### src/rtl/lsu_pkg.sv
// lsu_pkg: shared types, funct3 codes and helpers for the byte-wide load/store unit.
// Contents: state_t (ST_IDLE/ST_XFER/ST_RESP), F3_* load/store size codes,
//           size_of() byte count, req_bad() legality/alignment test.
package lsu_pkg;

    typedef enum logic [1:0] {ST_IDLE, ST_XFER, ST_RESP} state_t;

    localparam logic [2:0] F3_B  = 3'b000;
    localparam logic [2:0] F3_H  = 3'b001;
    localparam logic [2:0] F3_W  = 3'b010;
    localparam logic [2:0] F3_BU = 3'b100;
    localparam logic [2:0] F3_HU = 3'b101;

    function automatic logic [2:0] size_of(input logic [2:0] f3);
        return f3[1:0] == 2'b00 ? 3'd1 : f3[1:0] == 2'b01 ? 3'd2 : 3'd4;
    endfunction

    // Illegal funct3 for the direction, or address not aligned to the access size.
    function automatic logic req_bad(input logic we, input logic [2:0] f3, input logic [1:0] a);
        logic legal;
        logic [2:0] n;
        legal = we ? f3 inside {F3_B, F3_H, F3_W} : f3 inside {F3_B, F3_H, F3_W, F3_BU, F3_HU};
        n = size_of(f3);
        return !legal || (n == 3'd2 && a[0]) || (n == 3'd4 && a != 2'b00);
    endfunction

endpackage

### src/rtl/lsu_extend.sv
// lsu_extend: sign/zero extension of an assembled little-endian load word.
// Ports: funct3 (load type), word (assembled bytes, byte 0 in [7:0]),
//        result (extended 32-bit load value; LW passes word through).
module lsu_extend
    import lsu_pkg::*;
(
    input  logic [2:0]  funct3,
    input  logic [31:0] word,
    output logic [31:0] result
);

    always_comb begin
        result = funct3 == F3_B  ? {{24{word[7]}}, word[7:0]} :
                 funct3 == F3_BU ? {24'h0, word[7:0]} :
                 funct3 == F3_H  ? {{16{word[15]}}, word[15:0]} :
                 funct3 == F3_HU ? {16'h0, word[15:0]} : word;
    end

endmodule

### src/rtl/byte_lsu.sv
// byte_lsu: splits an RV32I load/store into sequential single-byte memory cycles.
// Ports: clk, reset (async, active-low);
//        req_valid/req_ready/req_we/req_funct3/req_addr/req_wdata (core request);
//        rsp_valid/rsp_rdata/rsp_err (one-cycle response strobe, data held after);
//        mem_addr/mem_wdata/mem_we/mem_rdata (byte-wide memory, combinational read).
module byte_lsu
    import lsu_pkg::*;
#(
    parameter int AW = 8
) (
    input  logic          clk,
    input  logic          reset,
    input  logic          req_valid,
    output logic          req_ready,
    input  logic          req_we,
    input  logic [2:0]    req_funct3,
    input  logic [31:0]   req_addr,
    input  logic [31:0]   req_wdata,
    output logic          rsp_valid,
    output logic [31:0]   rsp_rdata,
    output logic          rsp_err,
    output logic [AW-1:0] mem_addr,
    output logic [7:0]    mem_wdata,
    output logic          mem_we,
    input  logic [7:0]    mem_rdata
);

    state_t state, state_d;
    logic we_q, ready_q, accept, bad, last;
    logic [2:0] f3_q;
    logic [1:0] idx;
    logic [AW-1:0] addr_q;
    logic [31:0] wdata_q, asm_q, asm_d, ext;
    logic unused_addr;

    assign unused_addr = ^req_addr[31:AW];

    lsu_extend u_ext (.funct3(f3_q), .word(asm_d), .result(ext));

    always_comb begin
        accept = req_valid && ready_q;
        bad = req_bad(req_we, req_funct3, req_addr[1:0]);
        last = {1'b0, idx} == size_of(f3_q) - 3'd1;
        // Merge the byte being read this cycle so the response can use it at the same edge.
        asm_d = asm_q;
        asm_d[{idx, 3'b000} +: 8] = mem_rdata;
        state_d = state == ST_IDLE ? (accept ? (bad ? ST_RESP : ST_XFER) : ST_IDLE) :
                  state == ST_XFER ? (last ? ST_RESP : ST_XFER) : ST_IDLE;
    end

    // Memory side is driven only from latched request state, never from req_*.
    assign req_ready = ready_q;
    assign mem_we    = state == ST_XFER && we_q;
    assign mem_addr  = addr_q + AW'(idx);
    assign mem_wdata = wdata_q[{idx, 3'b000} +: 8];

    always_ff @(posedge clk or negedge reset) begin
        if (!reset) begin
            state     <= ST_IDLE;
            ready_q   <= 1'b0;
            we_q      <= 1'b0;
            f3_q      <= 3'b000;
            addr_q    <= '0;
            wdata_q   <= 32'h0;
            asm_q     <= 32'h0;
            idx       <= 2'd0;
            rsp_valid <= 1'b0;
            rsp_rdata <= 32'h0;
            rsp_err   <= 1'b0;
        end else begin
            state     <= state_d;
            ready_q   <= state_d == ST_IDLE;
            rsp_valid <= state_d == ST_RESP;
            if (accept) begin
                we_q <= req_we;
                f3_q <= req_funct3;
                if (bad) begin
                    rsp_err   <= 1'b1;
                    rsp_rdata <= 32'h0;
                end else begin
                    // Address/data only latched for legal requests so mem_* hold outside XFER.
                    addr_q  <= req_addr[AW-1:0];
                    wdata_q <= req_wdata;
                    idx     <= 2'd0;
                end
            end
            if (state == ST_XFER) begin
                if (!we_q)
                    asm_q <= asm_d;
                if (last) begin
                    rsp_err   <= 1'b0;
                    rsp_rdata <= we_q ? 32'h0 : ext;
                end else begin
                    idx <= idx + 2'd1;
                end
            end
        end
    end

endmodule

### config.mk
export PLATFORM = ihp-sg13g2
export DESIGN_NAME = byte_lsu
export DESIGN_NICKNAME = d
export VERILOG_FILES = /design/src/rtl/lsu_pkg.sv /design/src/rtl/lsu_extend.sv /design/src/rtl/byte_lsu.sv
export SDC_FILE = /design/constraint.sdc
export NUM_CORES = 1
export LEC_CHECK = 0
export CAP_MARGIN = 20
export CORE_MARGIN = 30
export CORE_UTILIZATION = 48
export CTS_CLUSTER_SIZE = 6
export DETAILED_ROUTE_END_ITERATION = 8
export DONT_BUFFER_PORTS = 1
export MAX_ROUTING_LAYER = Metal4
export PLACE_DENSITY = 0.77
export SYNTH_ARGS = -nofsm -noshare
export SYNTH_HDL_FRONTEND = slang
export SYNTH_SLANG_ARGS = --single-unit
### constraint.sdc
create_clock -name clk -period 1.5 [get_ports clk]
set_input_delay 0.075 -clock clk [delete_from_list [all_inputs] [get_ports clk]]
set_output_delay 0.075 -clock clk [all_outputs]
set_load 0.02 [all_outputs]
### ihp-sg13g2_excerpts/config.mk
# Excerpt of ihp-sg13g2/config.mk
# The design's config.mk overrides what is set with ?=.
export DONT_USE_CELLS += \
sg13g2_lgcp_1 \
sg13g2_sighold \
sg13g2_slgcp_1 \
sg13g2_dfrbp_2
export IO_PLACER_V ?= Metal2
export IO_PLACER_H ?= Metal3
export MIN_ROUTING_LAYER    ?= Metal2
export MAX_ROUTING_LAYER    ?= Metal5
### ihp-sg13g2_excerpts/tech.lef
# Excerpt of ihp-sg13g2/lef/sg13g2_tech.lef
LAYER Metal2
  TYPE ROUTING ;
  DIRECTION VERTICAL ;
  PITCH 0.48 ;
  WIDTH 0.20 ;
END Metal2
LAYER Metal3
  TYPE ROUTING ;
  DIRECTION HORIZONTAL ;
  PITCH 0.42 ;
  WIDTH 0.20 ;
END Metal3
LAYER Metal4
  TYPE ROUTING ;
  DIRECTION VERTICAL ;
  PITCH 0.48 ;
  WIDTH 0.20 ;
END Metal4
LAYER Metal5
  TYPE ROUTING ;
  DIRECTION HORIZONTAL ;
  PITCH 0.42 ;
  WIDTH 0.20 ;
END Metal5
# Excerpt of ihp-sg13g2/lef/sg13g2_stdcell.lef
SITE CoreSite
  CLASS CORE ;
  SIZE 0.48 BY 3.78 ;
END CoreSite
### ihp-sg13g2_excerpts/setRC.tcl
# Excerpt of ihp-sg13g2/setRC.tcl
# Resistance in kohm and capacitance in pF, per um of wire. Final timing uses extracted values instead.
set_layer_rc -layer Metal2 -resistance 2.53519E-03 -capacitance 1.69121E-04
set_layer_rc -layer Metal3 -resistance 1.54329E-03 -capacitance 1.82832E-04
set_layer_rc -layer Metal4 -resistance 6.31424E-04 -capacitance 1.66454E-04
set_layer_rc -layer Metal5 -resistance 6.84051E-04 -capacitance 8.57431E-05
set_wire_rc -signal -resistance 2.07259E-03 -capacitance 1.73072E-04
set_wire_rc -clock -resistance 2.48603E-03 -capacitance 1.44812E-04
### ihp-sg13g2_excerpts/cells.lib
/* Parts of the Liberty data used for synthesis and timing (excerpt, values as in the source). It
   holds, for a selection of cell families, the type with the most total area after synthesis of the
   first run. Some cells of the worst setup path after layout of the first run are included. Delay
   tables are given for some arcs of that path, cut to the rows and columns near its slews and
   loads. Of an arc's conditions, only those that set its delay on the path are kept. Everything
   else is left out. */
/* ihp-sg13g2/lib/sg13g2_stdcell_typ_1p20V_25C.lib */
library (sg13g2_stdcell_typ_1p20V_25C) {
  delay_model : table_lookup;
  capacitive_load_unit (1,pf);
  leakage_power_unit : "1pW";
  time_unit : "1ns";
  voltage_unit : "1V";
  nom_temperature : 25;
  nom_voltage : 1.2;
  operating_conditions (sg13g2_stdcell_typ_1p20V_25C) {
    process : 1;
    temperature : 25;
    voltage : 1.2;
  }
  lu_table_template (TIMING_DELAY_7x7ds1) {
    variable_1 : input_net_transition;
    variable_2 : total_output_net_capacitance;
  }
  cell (sg13g2_and4_1) {
    area : 14.5152;
    pin (X) {
      direction : "output";
      function : "(A*B*C*D)";
      max_capacitance : 0.3;
      timing () {
        related_pin : "A";
        timing_sense : positive_unate;
        timing_type : combinational;
        cell_rise (TIMING_DELAY_7x7ds1) {
          index_1 ("0.0186, 0.0966");
          index_2 ("0.001, 0.0234, 0.039");
          values ( \
            "0.113783, 0.19665, 0.242218", \
            "0.14386, 0.227413, 0.2729" \
          );
        }
      }
    }
    pin (A) {
      direction : "input";
      capacitance : 0.00236977;
    }
    pin (B) {
      direction : "input";
      capacitance : 0.00249579;
    }
    pin (C) {
      direction : "input";
      capacitance : 0.00249119;
    }
    pin (D) {
      direction : "input";
      capacitance : 0.00249915;
    }
  }
  cell (sg13g2_buf_2) {
    area : 9.072;
    pin (X) {
      direction : "output";
      function : "A";
      max_capacitance : 0.6;
      timing () {
        related_pin : "A";
        timing_sense : positive_unate;
        timing_type : combinational;
        cell_fall (TIMING_DELAY_7x7ds1) {
          index_1 ("0.0186, 0.0966, 0.174");
          index_2 ("0.001, 0.0468");
          values ( \
            "0.0610477, 0.122568", \
            "0.0973287, 0.160149", \
            "0.121182, 0.185907" \
          );
        }
      }
    }
    pin (A) {
      direction : "input";
      capacitance : 0.00261926;
    }
  }
  cell (sg13g2_dfrbpq_1) {
    area : 48.9888;
    cell_leakage_power : 510.516;
    pin (Q) {
      direction : "output";
      function : "IQ";
      max_capacitance : 0.3;
    }
    pin (CLK) {
      direction : "input";
      capacitance : 0.00276968;
    }
    pin (D) {
      direction : "input";
      capacitance : 0.00141962;
    }
    pin (RESET_B) {
      direction : "input";
      capacitance : 0.00508666;
    }
    ff (IQ,IQN) {
      clear : "RESET_B'";
      clocked_on : "CLK";
      next_state : "D";
    }
  }
  cell (sg13g2_dfrbpq_2) {
    area : 50.8032;
    pin (Q) {
      direction : "output";
      function : "IQ";
      max_capacitance : 0.6;
      timing () {
        related_pin : "CLK";
        timing_sense : non_unate;
        timing_type : rising_edge;
        cell_rise (TIMING_DELAY_7x7ds1) {
          index_1 ("0.0186, 0.0966");
          index_2 ("0.001, 0.0468, 0.078");
          values ( \
            "0.167479, 0.239245, 0.282804", \
            "0.205028, 0.276785, 0.320311" \
          );
        }
      }
    }
    pin (CLK) {
      direction : "input";
      capacitance : 0.00277906;
    }
    pin (D) {
      direction : "input";
      capacitance : 0.00142328;
    }
    pin (RESET_B) {
      direction : "input";
      capacitance : 0.00513072;
    }
    ff (IQ,IQN) {
      clear : "RESET_B'";
      clocked_on : "CLK";
      next_state : "D";
    }
  }
  cell (sg13g2_mux2_1) {
    area : 18.144;
    cell_leakage_power : 246.339;
    pin (X) {
      direction : "output";
      function : "(!S*A0)+(S*A1)";
      max_capacitance : 0.3;
    }
    pin (A0) {
      direction : "input";
      capacitance : 0.00278055;
    }
    pin (A1) {
      direction : "input";
      capacitance : 0.00288461;
    }
    pin (S) {
      direction : "input";
      capacitance : 0.00505031;
    }
  }
  cell (sg13g2_nand3_1) {
    area : 9.072;
    pin (Y) {
      direction : "output";
      function : "!(A*B*C)";
      max_capacitance : 0.3;
      timing () {
        related_pin : "A";
        timing_sense : negative_unate;
        timing_type : combinational;
        cell_fall (TIMING_DELAY_7x7ds1) {
          index_1 ("0.0186, 0.0966, 0.174");
          index_2 ("0.001, 0.0234");
          values ( \
            "0.0439296, 0.180243", \
            "0.0694206, 0.217081", \
            "0.0856332, 0.252329" \
          );
        }
      }
    }
    pin (A) {
      direction : "input";
      capacitance : 0.00287977;
    }
    pin (B) {
      direction : "input";
      capacitance : 0.00300949;
    }
    pin (C) {
      direction : "input";
      capacitance : 0.00297917;
    }
  }
  cell (sg13g2_nor2b_1) {
    area : 9.072;
    cell_leakage_power : 130.258;
    pin (Y) {
      direction : "output";
      function : "!(A+!B_N)";
      max_capacitance : 0.3;
    }
    pin (A) {
      direction : "input";
      capacitance : 0.00292348;
    }
    pin (B_N) {
      direction : "input";
      capacitance : 0.00226593;
    }
  }
  cell (sg13g2_o21ai_1) {
    area : 9.072;
    cell_leakage_power : 126.64;
    pin (Y) {
      direction : "output";
      function : "!((A1+A2)*B1)";
      max_capacitance : 0.3;
    }
    pin (A1) {
      direction : "input";
      capacitance : 0.00337155;
    }
    pin (A2) {
      direction : "input";
      capacitance : 0.0033406;
    }
    pin (B1) {
      direction : "input";
      capacitance : 0.00320963;
    }
  }
  cell (sg13g2_xnor2_1) {
    area : 14.5152;
    pin (Y) {
      direction : "output";
      function : "!(A^B)";
      max_capacitance : 0.3;
      timing () {
        related_pin : "A";
        timing_sense : positive_unate;
        timing_type : combinational;
        when : "B";
        cell_fall (TIMING_DELAY_7x7ds1) {
          index_1 ("0.0966, 0.174");
          index_2 ("0.001, 0.0234");
          values ( \
            "0.106734, 0.203694", \
            "0.130174, 0.227612" \
          );
        }
      }
    }
    pin (A) {
      direction : "input";
      capacitance : 0.00562179;
    }
    pin (B) {
      direction : "input";
      capacitance : 0.00508831;
    }
  }
}
* Word-level counts from Yosys, hierarchy flattened
Cells that the tools add are included.
** Operators by class
- Div/mod/pow operators :: 0
- Bitwise operators :: 2
- Reduce and logical (&&, ||, !) cells :: 18
- Multiply operators :: 0
- $lt $le $gt $ge :: 0
- Shifts and indexed selects :: 3
- Add/sub/neg operators :: 4
- Equality and inequality tests :: 14
- Mux-type cells :: 28
** Operators with widths (count)
- 32-bit two-way mux :: 9
- 32-bit bitwise mux :: 1
- 8-bit by 7-bit variable shift with 32-bit output (first input constant) :: 1
- 32-bit by 6-bit indexed part select with 8-bit output :: 1
- 8-bit by 7-bit indexed part select with 32-bit output :: 1
- 2-bit two-way mux :: 9
- 3-bit == test (second input constant) :: 5
- 3-bit two-way mux :: 4
- 8-bit by 2-bit adder with 8-bit output :: 1
- 2-bit logical NOT :: 4
- 5-bit negator with 7-bit output :: 1
- 2-bit by 1-bit == test with 1-bit output (second input constant) :: 3
- 3-bit by 1-bit == test with 1-bit output (second input constant) :: 2
- 3-bit by 2-bit == test with 1-bit output (second input constant) :: 2
- 3-bit logical NOT :: 2
- 1-bit two-way mux :: 5
- 5-bit nonzero test :: 1
- 1-bit logical AND :: 4
- 2-bit AND reduction :: 2
- 2-bit by 3-bit == test with 1-bit output :: 1
- 3-bit nonzero test :: 1
- 3-bit by 1-bit subtractor with 3-bit output (second input constant) :: 1
- 2-bit by 1-bit adder with 2-bit output (second input constant) :: 1
- 2-bit == test (second input constant) :: 1
- other kinds (4) :: 6
** Storage, ports and cells
- Output and inout port bits :: 52
- Memory bits (read-only) :: 0
- Latch bits :: 0
- Memories :: 0
- Logic and storage cells :: 80
- Input port bits :: 79
- Bits in writable memories :: 0
- Register bits :: 115

* Depth between registers and ports, before layout
Gate-level depths: netlist of the first run.
- Word-level depth :: 11
- Depth in mapped cells :: 10
- Gate-level depth less buffers :: 5

* Modules after synthesis
A second synthesis of the first run with hierarchy kept.
** Second synthesis, totals
- Cell total of the unflattened synthesis :: 479
- Area, all modules :: 10857.3 um^2
** By module, submodules not included
- byte_lsu :: cells an instance 423, area an instance 10184.2 um^2, seq. area each 5584.7 um^2, instances 1
- lsu_extend :: cells an instance 56, area an instance 673.1 um^2, seq. area each 0.0 um^2, instances 1

* Least setup slack after synthesis of the first run
OpenSTA, ideal clock, no wires.
- Kind :: register to register
- From :: reg idx[0]
- To :: reg rsp_rdata[27]
- Period minus slack after synthesis :: 1.156 ns
- Path slack :: 0.344 ns
- Data required time :: 1.374 ns
- Stages on the path, launching flop included :: 11
- Setup time :: 0.126 ns
- Arrival :: 1.029 ns
- Path buffers :: 5
- Path through :: dfrbpq_1 -> buf_8 -> nor2_2 -> buf_8 -> a221oi_1 -> buf_4 -> o21ai_1 -> buf_2 -> buf_4 -> or2_1 -> o21ai_1
** Between the ends
- Cells in the longest elaborated chain, start to end :: 10
- Elaborated cells on any way between the ends :: 12
- Those cells by class :: add/sub (1); eq/ne (1); shift (2); mux (8)
** RTL lines
- from (decl) :: RTL line byte_lsu.sv:31 : logic [1:0] idx;
- from (signal assigned) :: RTL line byte_lsu.sv:94 : idx <= idx + 2'd1;
- 5-bit negator with 7-bit output :: RTL line byte_lsu.sv:46 : asm_d[{idx, 3'b000} +: 8] = mem_rdata;
- 8-bit by 7-bit indexed part select with 32-bit output / 8-bit by 7-bit variable shift with 32-bit output (equally long branches) :: RTL line byte_lsu.sv:46
- 32-bit bitwise mux :: RTL line byte_lsu.sv:46
- 32-bit two-way mux :: RTL line lsu_extend.sv:16 : funct3 == F3_HU ? {16'h0, word[15:0]} : word;
- 32-bit two-way mux :: RTL line lsu_extend.sv:15 : funct3 == F3_H ? {{16{word[15]}}, word[15:0]} :
- 32-bit two-way mux :: RTL line lsu_extend.sv:14 : funct3 == F3_BU ? {24'h0, word[7:0]} :
- 32-bit two-way mux :: RTL line lsu_extend.sv:13 : result = funct3 == F3_B ? {{24{word[7]}}, word[7:0]} :
- 32-bit two-way mux :: RTL line byte_lsu.sv:92 : rsp_rdata <= we_q ? 32'h0 : ext;
- 32-bit two-way mux (*) :: RTL line byte_lsu.sv:90 : if (last) begin
- 32-bit two-way mux (*) :: RTL line byte_lsu.sv:87 : if (state == ST_XFER) begin
- to (signal assigned) :: RTL line byte_lsu.sv:92
- to (decl) :: RTL line byte_lsu.sv:20 : output logic [31:0] rsp_rdata,
Every way passes the cells marked *; elsewhere a longest branch is shown, timed or not.
A chain may end at the register's enable or synchronous reset.

* Worst setup path in the final report of the first run
- From :: reg idx[1]
- To :: out mem_addr[7]
** Between the ends
- Cells in the longest elaborated chain, start to end :: 1
** RTL lines
- 8-bit by 2-bit adder with 8-bit output :: RTL line byte_lsu.sv:54 : assign mem_addr = addr_q + AW'(idx);
- to (decl) :: RTL line byte_lsu.sv:22 : output logic [AW-1:0] mem_addr,
Every way passes these cells.

* Cells and area after synthesis of the first run, for the excerpt's cell types
** Cells by type
- dfrbpq_1 :: count 114, total area 5584.7 um^2
- mux2_1 :: count 93, total area 1687.4 um^2
- o21ai_1 :: count 46, total area 417.3 um^2
- nor2b_1 :: count 26, total area 235.9 um^2
- buf_2 :: count 10, total area 90.7 um^2
- xnor2_1 :: count 5, total area 72.6 um^2
- nand3_1 :: count 6, total area 54.4 um^2
- and4_1 :: count 2, total area 29.0 um^2
- other types (22) :: count 176, total area 1812.5 um^2
- total :: count 478, total area 9984.6 um^2

* Worst setup path after layout of the first run, arc by arc
Loads are pin plus wire capacitance. Wire resistance can move a delay away from a plain table lookup.
** Start of the path
- Kind :: register to output
- Clock arrival at the launching flip-flop :: 0.3514 ns
** Arcs
- dfrbpq_2 :: arc CLK to Q, transitions rise to rise, wire delay to the input 0.0000 ns, slew at the input 0.0231 ns, fanout 6, load capacitance 0.0295 pF, cell delay 0.2141 ns
- buf_8 :: arc A to X, transitions rise to rise, wire delay to the input 0.0002 ns, slew at the input 0.0708 ns, fanout 7, load capacitance 0.0350 pF, cell delay 0.0944 ns
- nand2_2 :: arc A to Y, transitions rise to fall, wire delay to the input 0.0007 ns, slew at the input 0.0320 ns, fanout 1, load capacitance 0.0068 pF, cell delay 0.0445 ns
- a21oi_2 :: arc A2 to Y, transitions fall to rise, wire delay to the input 0.0000 ns, slew at the input 0.0396 ns, fanout 4, load capacitance 0.0166 pF, cell delay 0.1047 ns
- and4_1 :: arc A to X, transitions rise to rise, wire delay to the input 0.0003 ns, slew at the input 0.0929 ns, fanout 3, load capacitance 0.0118 pF, cell delay 0.1825 ns
- nand3_1 :: arc A to Y, transitions rise to fall, wire delay to the input 0.0001 ns, slew at the input 0.0708 ns, fanout 1, load capacitance 0.0090 pF, cell delay 0.1126 ns
- xnor2_1 :: arc A to Y, transitions fall to fall, wire delay to the input 0.0001 ns, slew at the input 0.1009 ns, fanout 1, load capacitance 0.0046 pF, cell delay 0.1236 ns
- buf_2 :: arc A to X, transitions fall to fall, wire delay to the input 0.0001 ns, slew at the input 0.0527 ns, fanout 1, load capacitance 0.0273 pF, cell delay 0.1121 ns
** At the end point
- Arrival :: 1.3422 ns
- Data required time :: 1.4250 ns
- Path slack :: 0.0828 ns

==> metrics, run 1 <==
result of the run complete, but fails checks; failing checks hold timing, fanout limit; vias in the first global route ~4100; CTS clk-pin slew, worst paths 0.02 ns; switching power of the nets 3.29 mW; instance count after placement with tap cells included between 400 and 500; switching share of power 0.238; flip-flop cell with the highest count after synthesis dfrbpq_1; count of vias placed by the detailed router about 3800; power density over cell area 1110 nW/um^2; category of the worst setup path capture point output pin; H-tree Lvls 5; maximum single-stage delay on the critical path 0.21 ns; Tot GR Track Use 0.0949; total wirelength of the detailed-routed design ~21000 um; I/O pins ~130; Post-DRT Antenna Nets 0; drt initial violations about 170; cell-by-cell listing of the critical path buf_8, nand2_2, a21oi_2, and4_1, nand3_1, xnor2_1, buf_2; synthesis-stage register bit count 114; top cell types by occurrence after synthesis dfrbpq_1, mux2_1, o21ai_1, inv_1, nor2b_1; clock tree from TritonCTS done; share of Yosys cell area claimed by the top area cell type 0.559; number of buffers added by the clock tree synthesis step about 50; worst-margin pin slew roughly 0.34 ns; filler cell count in the final layout around 940; overflow left after global routing 0; required arrival time at the worst endpoint about 1.4 ns; worst slew margin relative to its limit 0.864; number of buffers inserted by hold repair at cts 53; crit path max fanout 7; cell area after synthesis ~10000 sq um; setup repair after global routing missed its margin yes; clock network fraction of design power 0.320; arrival time at the worst endpoint about 1.3 ns; Longest Clk Path Bufs 3; synthesized netlist cell count roughly 480; share of layout cells above drive strength 1 0.119; Core Region 20600 sq um; clock sink total approximately 110; fmax 706 MHz; sequential fraction of the synthesis area 0.559; DRT Pass-1 Iters 4; overall die height roughly 200 um; final-layout worst hold slack -0.174 ns; worst min-delay path class in2async; Static Leakage between 600 and 700 nW; HPWL after detailed placement 13700 um; share of power burned in combinational logic 0.214; clock root cell buf_8; global-route wire length before repair 32000 um; start-to-end type of the worst setup path reg2out; Internal Pwr Total about 11 mW; leading area contributor after synthesis dfrbpq_1; power share of the sequential group 0.465; Vias/cell about 6.3; number of distinct standard cells referenced by the synthesized netlist 30; Worst VDD drop roughly 6800 uV; tap cell instance count 0; period utilisation layout 0.945; Slew Viols, Final 0; summed negative setup slack over all endpoints 0 ns; most common cell in the netlist dfrbpq_1; post-route clock skew approximately 0.012 ns; effective utilization at floorplan 0.484; post-route insts no fill 605; cell with the largest stage delay on the worst path dfrbpq_2; Ant. Diodes 0; per-cell routed wire length ~35 um; layout overhead on the synthesized area 24.6%; setup violation total in the final timing report 0; die area 41700 sq um; maximum number of pins on one net before global-route repair approximately 120; number of nets in the final layout 672; DRC violations left 0; max-fanout violation count 1; max_cap viols 0; antenna violations before repair 0; PortBufs 0; Hold Violations, Final ~110; final critical delay including setup and external delays ~1.4 ns; final weighted congestion in routability-driven placement between 0.6 and 0.7; insertion delay of the later-clocked pin in the worst-skew pair around 0.36 ns; synthesized net count approximately 560; launching element type of the critical path register; average size of a mapped cell ~21 sq um; Ys Warns 1; Die X-Extent about 200 um; top area cells in the synthesized netlist dfrbpq_1, mux2_1, o21ai_1; count of standard-cell rows 38
stage by stage:
| step | hold WS, ns | utilization | cell area, sq um | power (mW) | setup slack (ns) |
|---|---|---|---|---|---|
| 2_1_floorplan | 0.172 | - | 9980 | 8.66 | 0.344 |
| 3_3_place_gp | 0.205 | 0.481 | 9920 | 9.13 | 0.197 |
| 3_5_place_dp | 0.206 | 0.481 | 9920 | 9.23 | 0.164 |
| 4_1_cts | -0.136 | 0.601 | 12400 | 13.9 | -0.0224 |
| 5_1_grt | -0.157 | 0.604 | 12400 | 14.4 | -0.0118 |
| 6_report | -0.174 | 0.604 | 12400 | 13.8 | 0.0828 |
area by class of cell:
| class | count | area, sq um | area share |
|---|---|---|---|
| sequential | 114 | 5590 | 0.449 |
| multi-input combinational | 285 | 3740 | 0.301 |
| clock buffer | 49 | 1500 | 0.121 |
| timing repair buffer | 105 | 1320 | 0.106 |
| inverter | 38 | 207 | 0.0166 |
| clock inverter | 14 | 76.2 | 0.00613 |
cell usage in the layout (no fill, tap or decap), types with 5 or more instances in the layout:
cell type      synthesis  routed
dfrbpq_1             114     113
mux2_1                93      93
dlygate4sd3_1          0      53
inv_1                 38      52
o21ai_1               46      46
buf_1                 20      37
buf_8                  4      36
nor2b_1               26      26
nand2_1               24      22
or2_1                 16      16
buf_16                 1      16
nor2_1                12      12
a21oi_1               12      11
buf_2                 10      10
a21o_1                 8       8
mux4_1                 8       8
nand3_1                6       6
nand2b_1               6       6
xnor2_1                5       5
routing by layer:
metal	track usage	vias to the layer above	wire [um]
Metal1	-	1954	-
Metal2	0.171	1807	11300
Metal3	0.109	79	9220
Metal4	0.000947	0	538
Metal5	-	-	0
worst max-delay path: cells and delay by family, from the launching register on:
kind                   cells  cell delay [ns]
AND/OR/NAND/NOR            3             0.33
flip-flops                 1             0.21
XOR/XNOR                   1             0.12
buffers and inverters      2             0.20
AO/OA/AOI/OAI              1             0.10
power by group through the flow:
stage	Sequential [mW]	Combinational, mW	Clock [mW]
2_1_floorplan	6.24	2.42	0
4_1_cts	6.46	2.94	4.46
5_1_grt	6.56	3.23	4.64
3_5_place_dp	6.46	2.77	0
6_report	6.44	2.97	4.43
3_3_place_gp	6.41	2.72	0
sequential cells by signal, indices dropped and copies added, names as in the netlist:
name	count
rsp_err	1
rsp_valid	1
f3_q	3
we_q	1
addr_q	8
wdata_q	32
req_ready	1
asm_q	32
rsp_rdata	32
idx	2
state	1
final timing paths:
kind,start,slack [ns],cells past startpoint,to
worst min-delay path,reset,-0.17,0,wdata_q[17]$_DFFE_PN0P_
worst min register to register,asm_q[9]$_DFFE_PN0P_,0.29,2,asm_q[9]$_DFFE_PN0P_
min in group clk,req_funct3[1],0.02,3,rsp_err$_DFF_PN0_
max in group asynchronous,reset,1.58,0,we_q$_DFFE_PN0P_
worst max-delay path,idx[1]$_DFF_PN0_,0.08,7,mem_addr[7]
worst max register to register,idx[1]$_DFF_PN0_,0.12,8,rsp_rdata[3]$_DFF_PN0_
what timing repair did:
item | in CTS | in global routing
endpoints found under the hold margin | 216 | 104
pin swaps | 1 | 3
setup buffers | 1 | 4
gates cloned | 0 | 0
endpoints found under the setup margin | 11 | 4
resized for setup | 5 | 4
kinds of logic (layout without fill, tap and decap cells):
group / after synthesis / count (layout) / synth area share
flip-flops: 114 / 114 / 0.559
AND/OR/NAND/NOR: 106 / 106 / 0.0941
multiplexers: 101 / 101 / 0.200
buffers and inverters: 79 / 206 / 0.0671
AO/OA/AOI/OAI: 69 / 69 / 0.0669
XOR/XNOR: 9 / 9 / 0.0131
(Power assumes the default switching activity.)
==> run 2: changes to the inputs <==
- HOLD_SLACK_MARGIN: unset -> 0.08
- PLACE_DENSITY: 0.77 -> 0.63
==> metrics, run 2 (synthesis gave the netlist of run 1 again) <==
result of the run complete, but fails checks; failing checks hold timing, fanout limit; count of vias placed by the detailed router about 3700; vias in the first global route approximately 4100; setup violation total in the final timing report 0; flop2flop setup slack 0.11 ns; Core Region between 20000 and 25000 sq um; Internal Pwr Total around 11 mW; clock tree from TritonCTS done; Vias/cell ~6; destination of the worst register-to-register timing path rsp_rdata[1]$_DFF_PN0_; final weighted congestion in routability-driven placement between 0.6 and 0.7; switching share of power 0.233; filler cell count in the final layout about 980; flip-flop and latch area roughly 5600 sq um; max-fanout violation count 1; Post-DRT Antenna Nets 0; Tot GR Track Use 0.0885; power density over cell area 1110 nW/um^2; final critical delay including setup and external delays between 1 and 1.5 ns; number of buffers inserted by hold repair at cts 53; CTS clk-pin slew, worst paths roughly 0.02 ns; DRT Pass-1 Iters 4; overall power of the completed layout roughly 14 mW; post-route insts no fill about 610; maximum number of pins on one net before global-route repair approximately 120; layout overhead on the synthesized area 24.8%; Ant. Diodes 0; power share of the sequential group 0.466; most frequent cells in the layout dfrbpq_1, mux2_1, dlygate4sd3_1, inv_1, o21ai_1; worst min-delay path class in2async; switching power of the nets around 3.2 mW; H-tree Lvls 5; post-route clock skew approximately 0.0051 ns; max_cap viols 0; I/O pins 131; number of buffers and inverters on the critical path 2; HPWL after detailed placement 13300 um; cell with the largest stage delay on the worst path dfrbpq_2; Worst VDD drop 6880 uV; overflow left after global routing 0; required arrival time at the worst endpoint 1.42 ns; DRC violations left 0; instance count after placement with tap cells included a little under 500; launching element type of the critical path register; cell-by-cell listing of the critical path buf_8, nand2_2, a21oi_2, and4_1, nand2_2, xnor2_1, buf_2; arrival time at the worst endpoint 1.33 ns; Slew Viols, Final 0; overall die height between 200 and 250 um; start-to-end type of the worst setup path reg2out; Top delay family on crit path simple AND/OR/NAND/NOR gates; worst flop-to-flop path startpoint idx[1]$_DFF_PN0_; Die X-Extent slightly above 200 um; tap cell instance count 0; critical path's most frequent cell nand2_2; clock sink total 114; footprint of the multi-input gates roughly 3700 sq um; Top Registers asm_q x32, rsp_rdata x32, wdata_q x32; setup slack at placement around 0.18 ns; effective utilization at floorplan 0.484; maximum single-stage delay on the critical path ~0.2 ns; count of standard-cell rows 38; Longest Clk Path Bufs 3; drt initial violations 150; share of power burned in combinational logic 0.214; category of the worst setup path capture point output pin; worst slew margin relative to its limit 0.860; per-cell routed wire length 32.3 um; fmax 710 MHz; total wirelength of the detailed-routed design around 20000 um; number of nets in the final layout around 670; insertion delay of the later-clocked pin in the worst-skew pair roughly 0.36 ns; final-layout worst hold slack -0.180 ns; number of cells traversed by the worst register-to-register path 8; crit path max fanout 4; number of buffers added by the clock tree synthesis step 49; PortBufs 0; die area between 40000 and 50000 sq um; Hold Violations, Final 114; antenna violations before repair 0; period utilisation layout 0.939; share of layout cells above drive strength 1 0.127; minimum setup slack in the final design ~0.091 ns; clock network fraction of design power 0.320; most common cell after layout, fill and taps aside dfrbpq_1; clock root cell buf_8; Static Leakage approximately 630 nW; worst-margin pin slew ~0.35 ns; global-route wire length before repair 30100 um
==> run 2: cell types whose count changed in the layout (fill, tap and decap cells not counted) <==
cell     delta
buf_1       -3
buf_2       +5
nand2_1     -1
buf_4       -2
buf_8       +1
nand2_2     +1
==> run 2: worst max-delay path by stage <==
stage / startpoint / end / slack, ns / cells past startpoint
global route: idx[1]$_DFF_PN0_ / mem_addr[6] / -0.02 / 7
floorplan: idx[0]$_DFF_PN0_ / rsp_rdata[27]$_DFF_PN0_ / 0.34 / 10
CTS: idx[1]$_DFF_PN0_ / mem_addr[6] / 0.005 / 7
finish: idx[1]$_DFF_PN0_ / mem_addr[6] / 0.09 / 7
detailed placement: f3_q[0]$_DFFE_PN0P_ / rsp_rdata[1]$_DFF_PN0_ / 0.18 / 7
global placement: state[0]$_DFF_PN0_ / rsp_rdata[5]$_DFF_PN0_ / 0.19 / 7
==> run 2: metrics by stage <==
| step | cell area [sq um] | setup TNS (ns) | hold slack (ns) | utilization |
|---|---|---|---|---|
| 5_1_grt | 12500 | -0.0238 | -0.166 | 0.605 |
| 4_1_cts | 12400 | 0 | -0.143 | 0.602 |
| 3_5_place_dp | 9940 | 0 | 0.206 | 0.482 |
| 2_1_floorplan | 9980 | 0 | 0.172 | - |
| 3_3_place_gp | 9940 | 0 | 0.205 | 0.482 |
| 6_report | 12500 | 0 | -0.180 | 0.605 |
==> run 2: layer usage <==
layer	routed length [um]	GRT usage	part of all wire	vias up
Metal4	176	0	0.0090	0
Metal2	10600	0.160	0.54	1698
Metal5	0	-	0	-
Metal1	-	-	-	1955
Metal3	8780	0.102	0.45	44
==> run 2: power by group through the flow <==
stage | clock, mW | sequential (mW) | combinational [mW]
finish | 4.41 | 6.42 | 2.95
global route | 4.65 | 6.53 | 3.22
CTS | 4.45 | 6.44 | 2.92
detailed placement | 0 | 6.46 | 2.78
global placement | 0 | 6.42 | 2.75
floorplan | 0 | 6.24 | 2.42
==> run 2: final cells by class <==
type	count	share of cell area
timing repair buffer	106	0.108
inverter	38	0.0166
clock inverter	14	0.00611
clock buffer	49	0.121
sequential	114	0.448
multi-input combinational	285	0.301
==> run 2: repair_timing <==
action	4_1_cts	5_1_grt
setup buffers	1	5
setup endpoints to repair	11	3
gates resized for setup	5	4
endpoints found under the hold margin	225	114
pin swaps	1	3
==> run 3: changes to the inputs <==
- RECOVER_POWER: unset -> 100
==> metrics, run 3 (synthesis gave the netlist of run 1 again) <==
result of the run complete, but fails checks; failing checks hold timing, fanout limit; number of buffers added by the clock tree synthesis step just under 50; start-to-end type of the worst setup path reg2out; Static Leakage ~620 nW; clock sink total 114; PortBufs 0; H-tree Lvls 5; final critical delay including setup and external delays approximately 1.4 ns; per-cell routed wire length between 30 and 40 um; DRC violations left 0; most common cell after layout, fill and taps aside dfrbpq_1; launching element type of the critical path register; post-route clock skew 0.00548 ns; Die X-Extent between 200 and 250 um; setup slack at placement between 0.15 and 0.2 ns; minimum setup slack in the final design about 0.094 ns; DR WL Metal4 about 290 um; destination of the worst register-to-register timing path rsp_rdata[1]$_DFF_PN0_; max_cap viols 0; Routed Metal3 length roughly 9000 um; insertion delay of the later-clocked pin in the worst-skew pair between 0.3 and 0.4 ns; most frequent cells in the layout dfrbpq_1, mux2_1, dlygate4sd3_1, inv_1, o21ai_1; period utilisation layout 0.938; final-layout worst hold slack -0.178 ns; Slew Viols, Final 0; worst min-delay path class in2async; overall die height around 200 um; category of the worst setup path capture point output pin; overflow left after global routing 0; cell-by-cell listing of the critical path buf_8, nand2_2, a21oi_2, and4_1, nand2_2, xnor2_1, buf_2; required arrival time at the worst endpoint between 1 and 1.5 ns; final cell utilization of the core 0.605; Critical Path Source idx[1]$_DFF_PN0_; CTS clk-pin slew, worst paths 0.02 ns; Worst VDD drop 6980 uV; worst-margin pin slew ~0.35 ns; maximum number of pins on one net before global-route repair between 100 and 150; number of buffers and inverters on the critical path 2; Tot GR Track Use 0.0885; cell with the largest stage delay on the worst path dfrbpq_2; setup violation total in the final timing report 0; maximum single-stage delay on the critical path approximately 0.2 ns; Top Registers asm_q x32, rsp_rdata x32, wdata_q x32; Hold Violations, Final ~110; tap cell instance count 0; antenna violations before repair 0; effective utilization at floorplan 0.484; clock root cell buf_8; arrival time at the worst endpoint roughly 1.3 ns; clock tree from TritonCTS done; wl on Metal2 between 10000 and 15000 um; I/O pins about 130; number of buffers inserted by hold repair at cts 53; crit path max fanout 4; fmax slightly above 700 MHz; total wirelength of the detailed-routed design approximately 20000 um; number of cells traversed by the worst register-to-register path 8; filler cell count in the final layout about 1000; global-route wire length before repair between 30000 and 40000 um; max-fanout violation count 1; Vias/cell ~6.1; final weighted congestion in routability-driven placement 0.688; instance count after placement with tap cells included 484; worst slew margin relative to its limit 0.861; count of standard-cell rows 38; Core Region slightly above 20000 sq um; critical path's most frequent cell nand2_2; worst flop-to-flop path startpoint idx[1]$_DFF_PN0_; count of vias placed by the detailed router around 3700; die area 41700 sq um; flip-flop and latch area around 5600 sq um; vias in the first global route around 4100; HPWL after detailed placement around 13000 um; Longest Clk Path Bufs 3; share of layout cells above drive strength 1 0.124; number of nets in the final layout a little under 700; layout overhead on the synthesized area 24.9%; summed negative setup slack over all endpoints 0 ns; Top delay family on crit path simple AND/OR/NAND/NOR gates; DRT Pass-1 Iters 4; flop2flop setup slack approximately 0.11 ns; Post-DRT Antenna Nets 0; footprint of the multi-input gates ~3700 sq um; drt initial violations around 160; power density over cell area between 1000 and 1500 nW/um^2; post-route insts no fill 610
run 3: changes by cell type in the layout (fill, tap and decap cells not counted), sizes merged:
cell	delta
antennanp	+4
run 3: worst max-delay path by stage:
stage / endpoint / cells after the start / slack (ns)
after floorplan: rsp_rdata[27]$_DFF_PN0_ / 10 / 0.34
after CTS: mem_addr[6] / 7 / 0.005
after detailed placement: rsp_rdata[1]$_DFF_PN0_ / 7 / 0.18
final: mem_addr[6] / 7 / 0.09
after global placement: rsp_rdata[5]$_DFF_PN0_ / 7 / 0.19
after global routing: mem_addr[6] / 7 / -0.02
run 3: area by class of cell:
type / count / area share
Sequential cell: 114 / 0.448
Multi-Input combinational cell: 285 / 0.301
Clock inverter: 14 / 0.00611
Clock buffer: 49 / 0.121
Timing Repair Buffer: 106 / 0.106
Inverter: 38 / 0.0166
Antenna cell: 4 / 0.00175
run 3: report_power, final:
| group | internal, mW | switching, mW |
|---|---|---|
| clock network | 3.18 | 1.23 |
| logic | 1.59 | 1.35 |
| registers | 5.79 | 0.630 |
| total | 10.6 | 3.21 |
run 3: metrics by stage:
step                power (mW)  cell area, sq um
global route              14.4             12400
detailed placement        9.24              9940
finish                    13.8             12500
CTS                       13.8             12400
floorplan                 8.66              9980
global placement          9.17              9940
run 3: timing repair:
item	4_1_cts	5_1_grt
hold endpoints to repair	225	114
setup buffers	1	5
setup endpoints to repair	11	3
pin swaps	1	3
gates cloned	0	0
gates resized for setup	5	4
run 3: worst reg2reg max path, stage delays in order, from the launching register on:
cell      delay [ns]
dfrbpq_2        0.20
buf_1           0.11
nor2_2          0.07
a221oi_1        0.27
o21ai_1         0.16
buf_8           0.12
buf_2           0.11
buf_2           0.12
o21ai_1         0.09
run 3: metal layers:
metal / vias up / global-route usage / part of all wire
Metal2: 1710 / 0.160 / 0.54
Metal5: - / - / 0
Metal1: 1962 / - / -
Metal4: 0 / 0 / 0.015
Metal3: 50 / 0.102 / 0.45
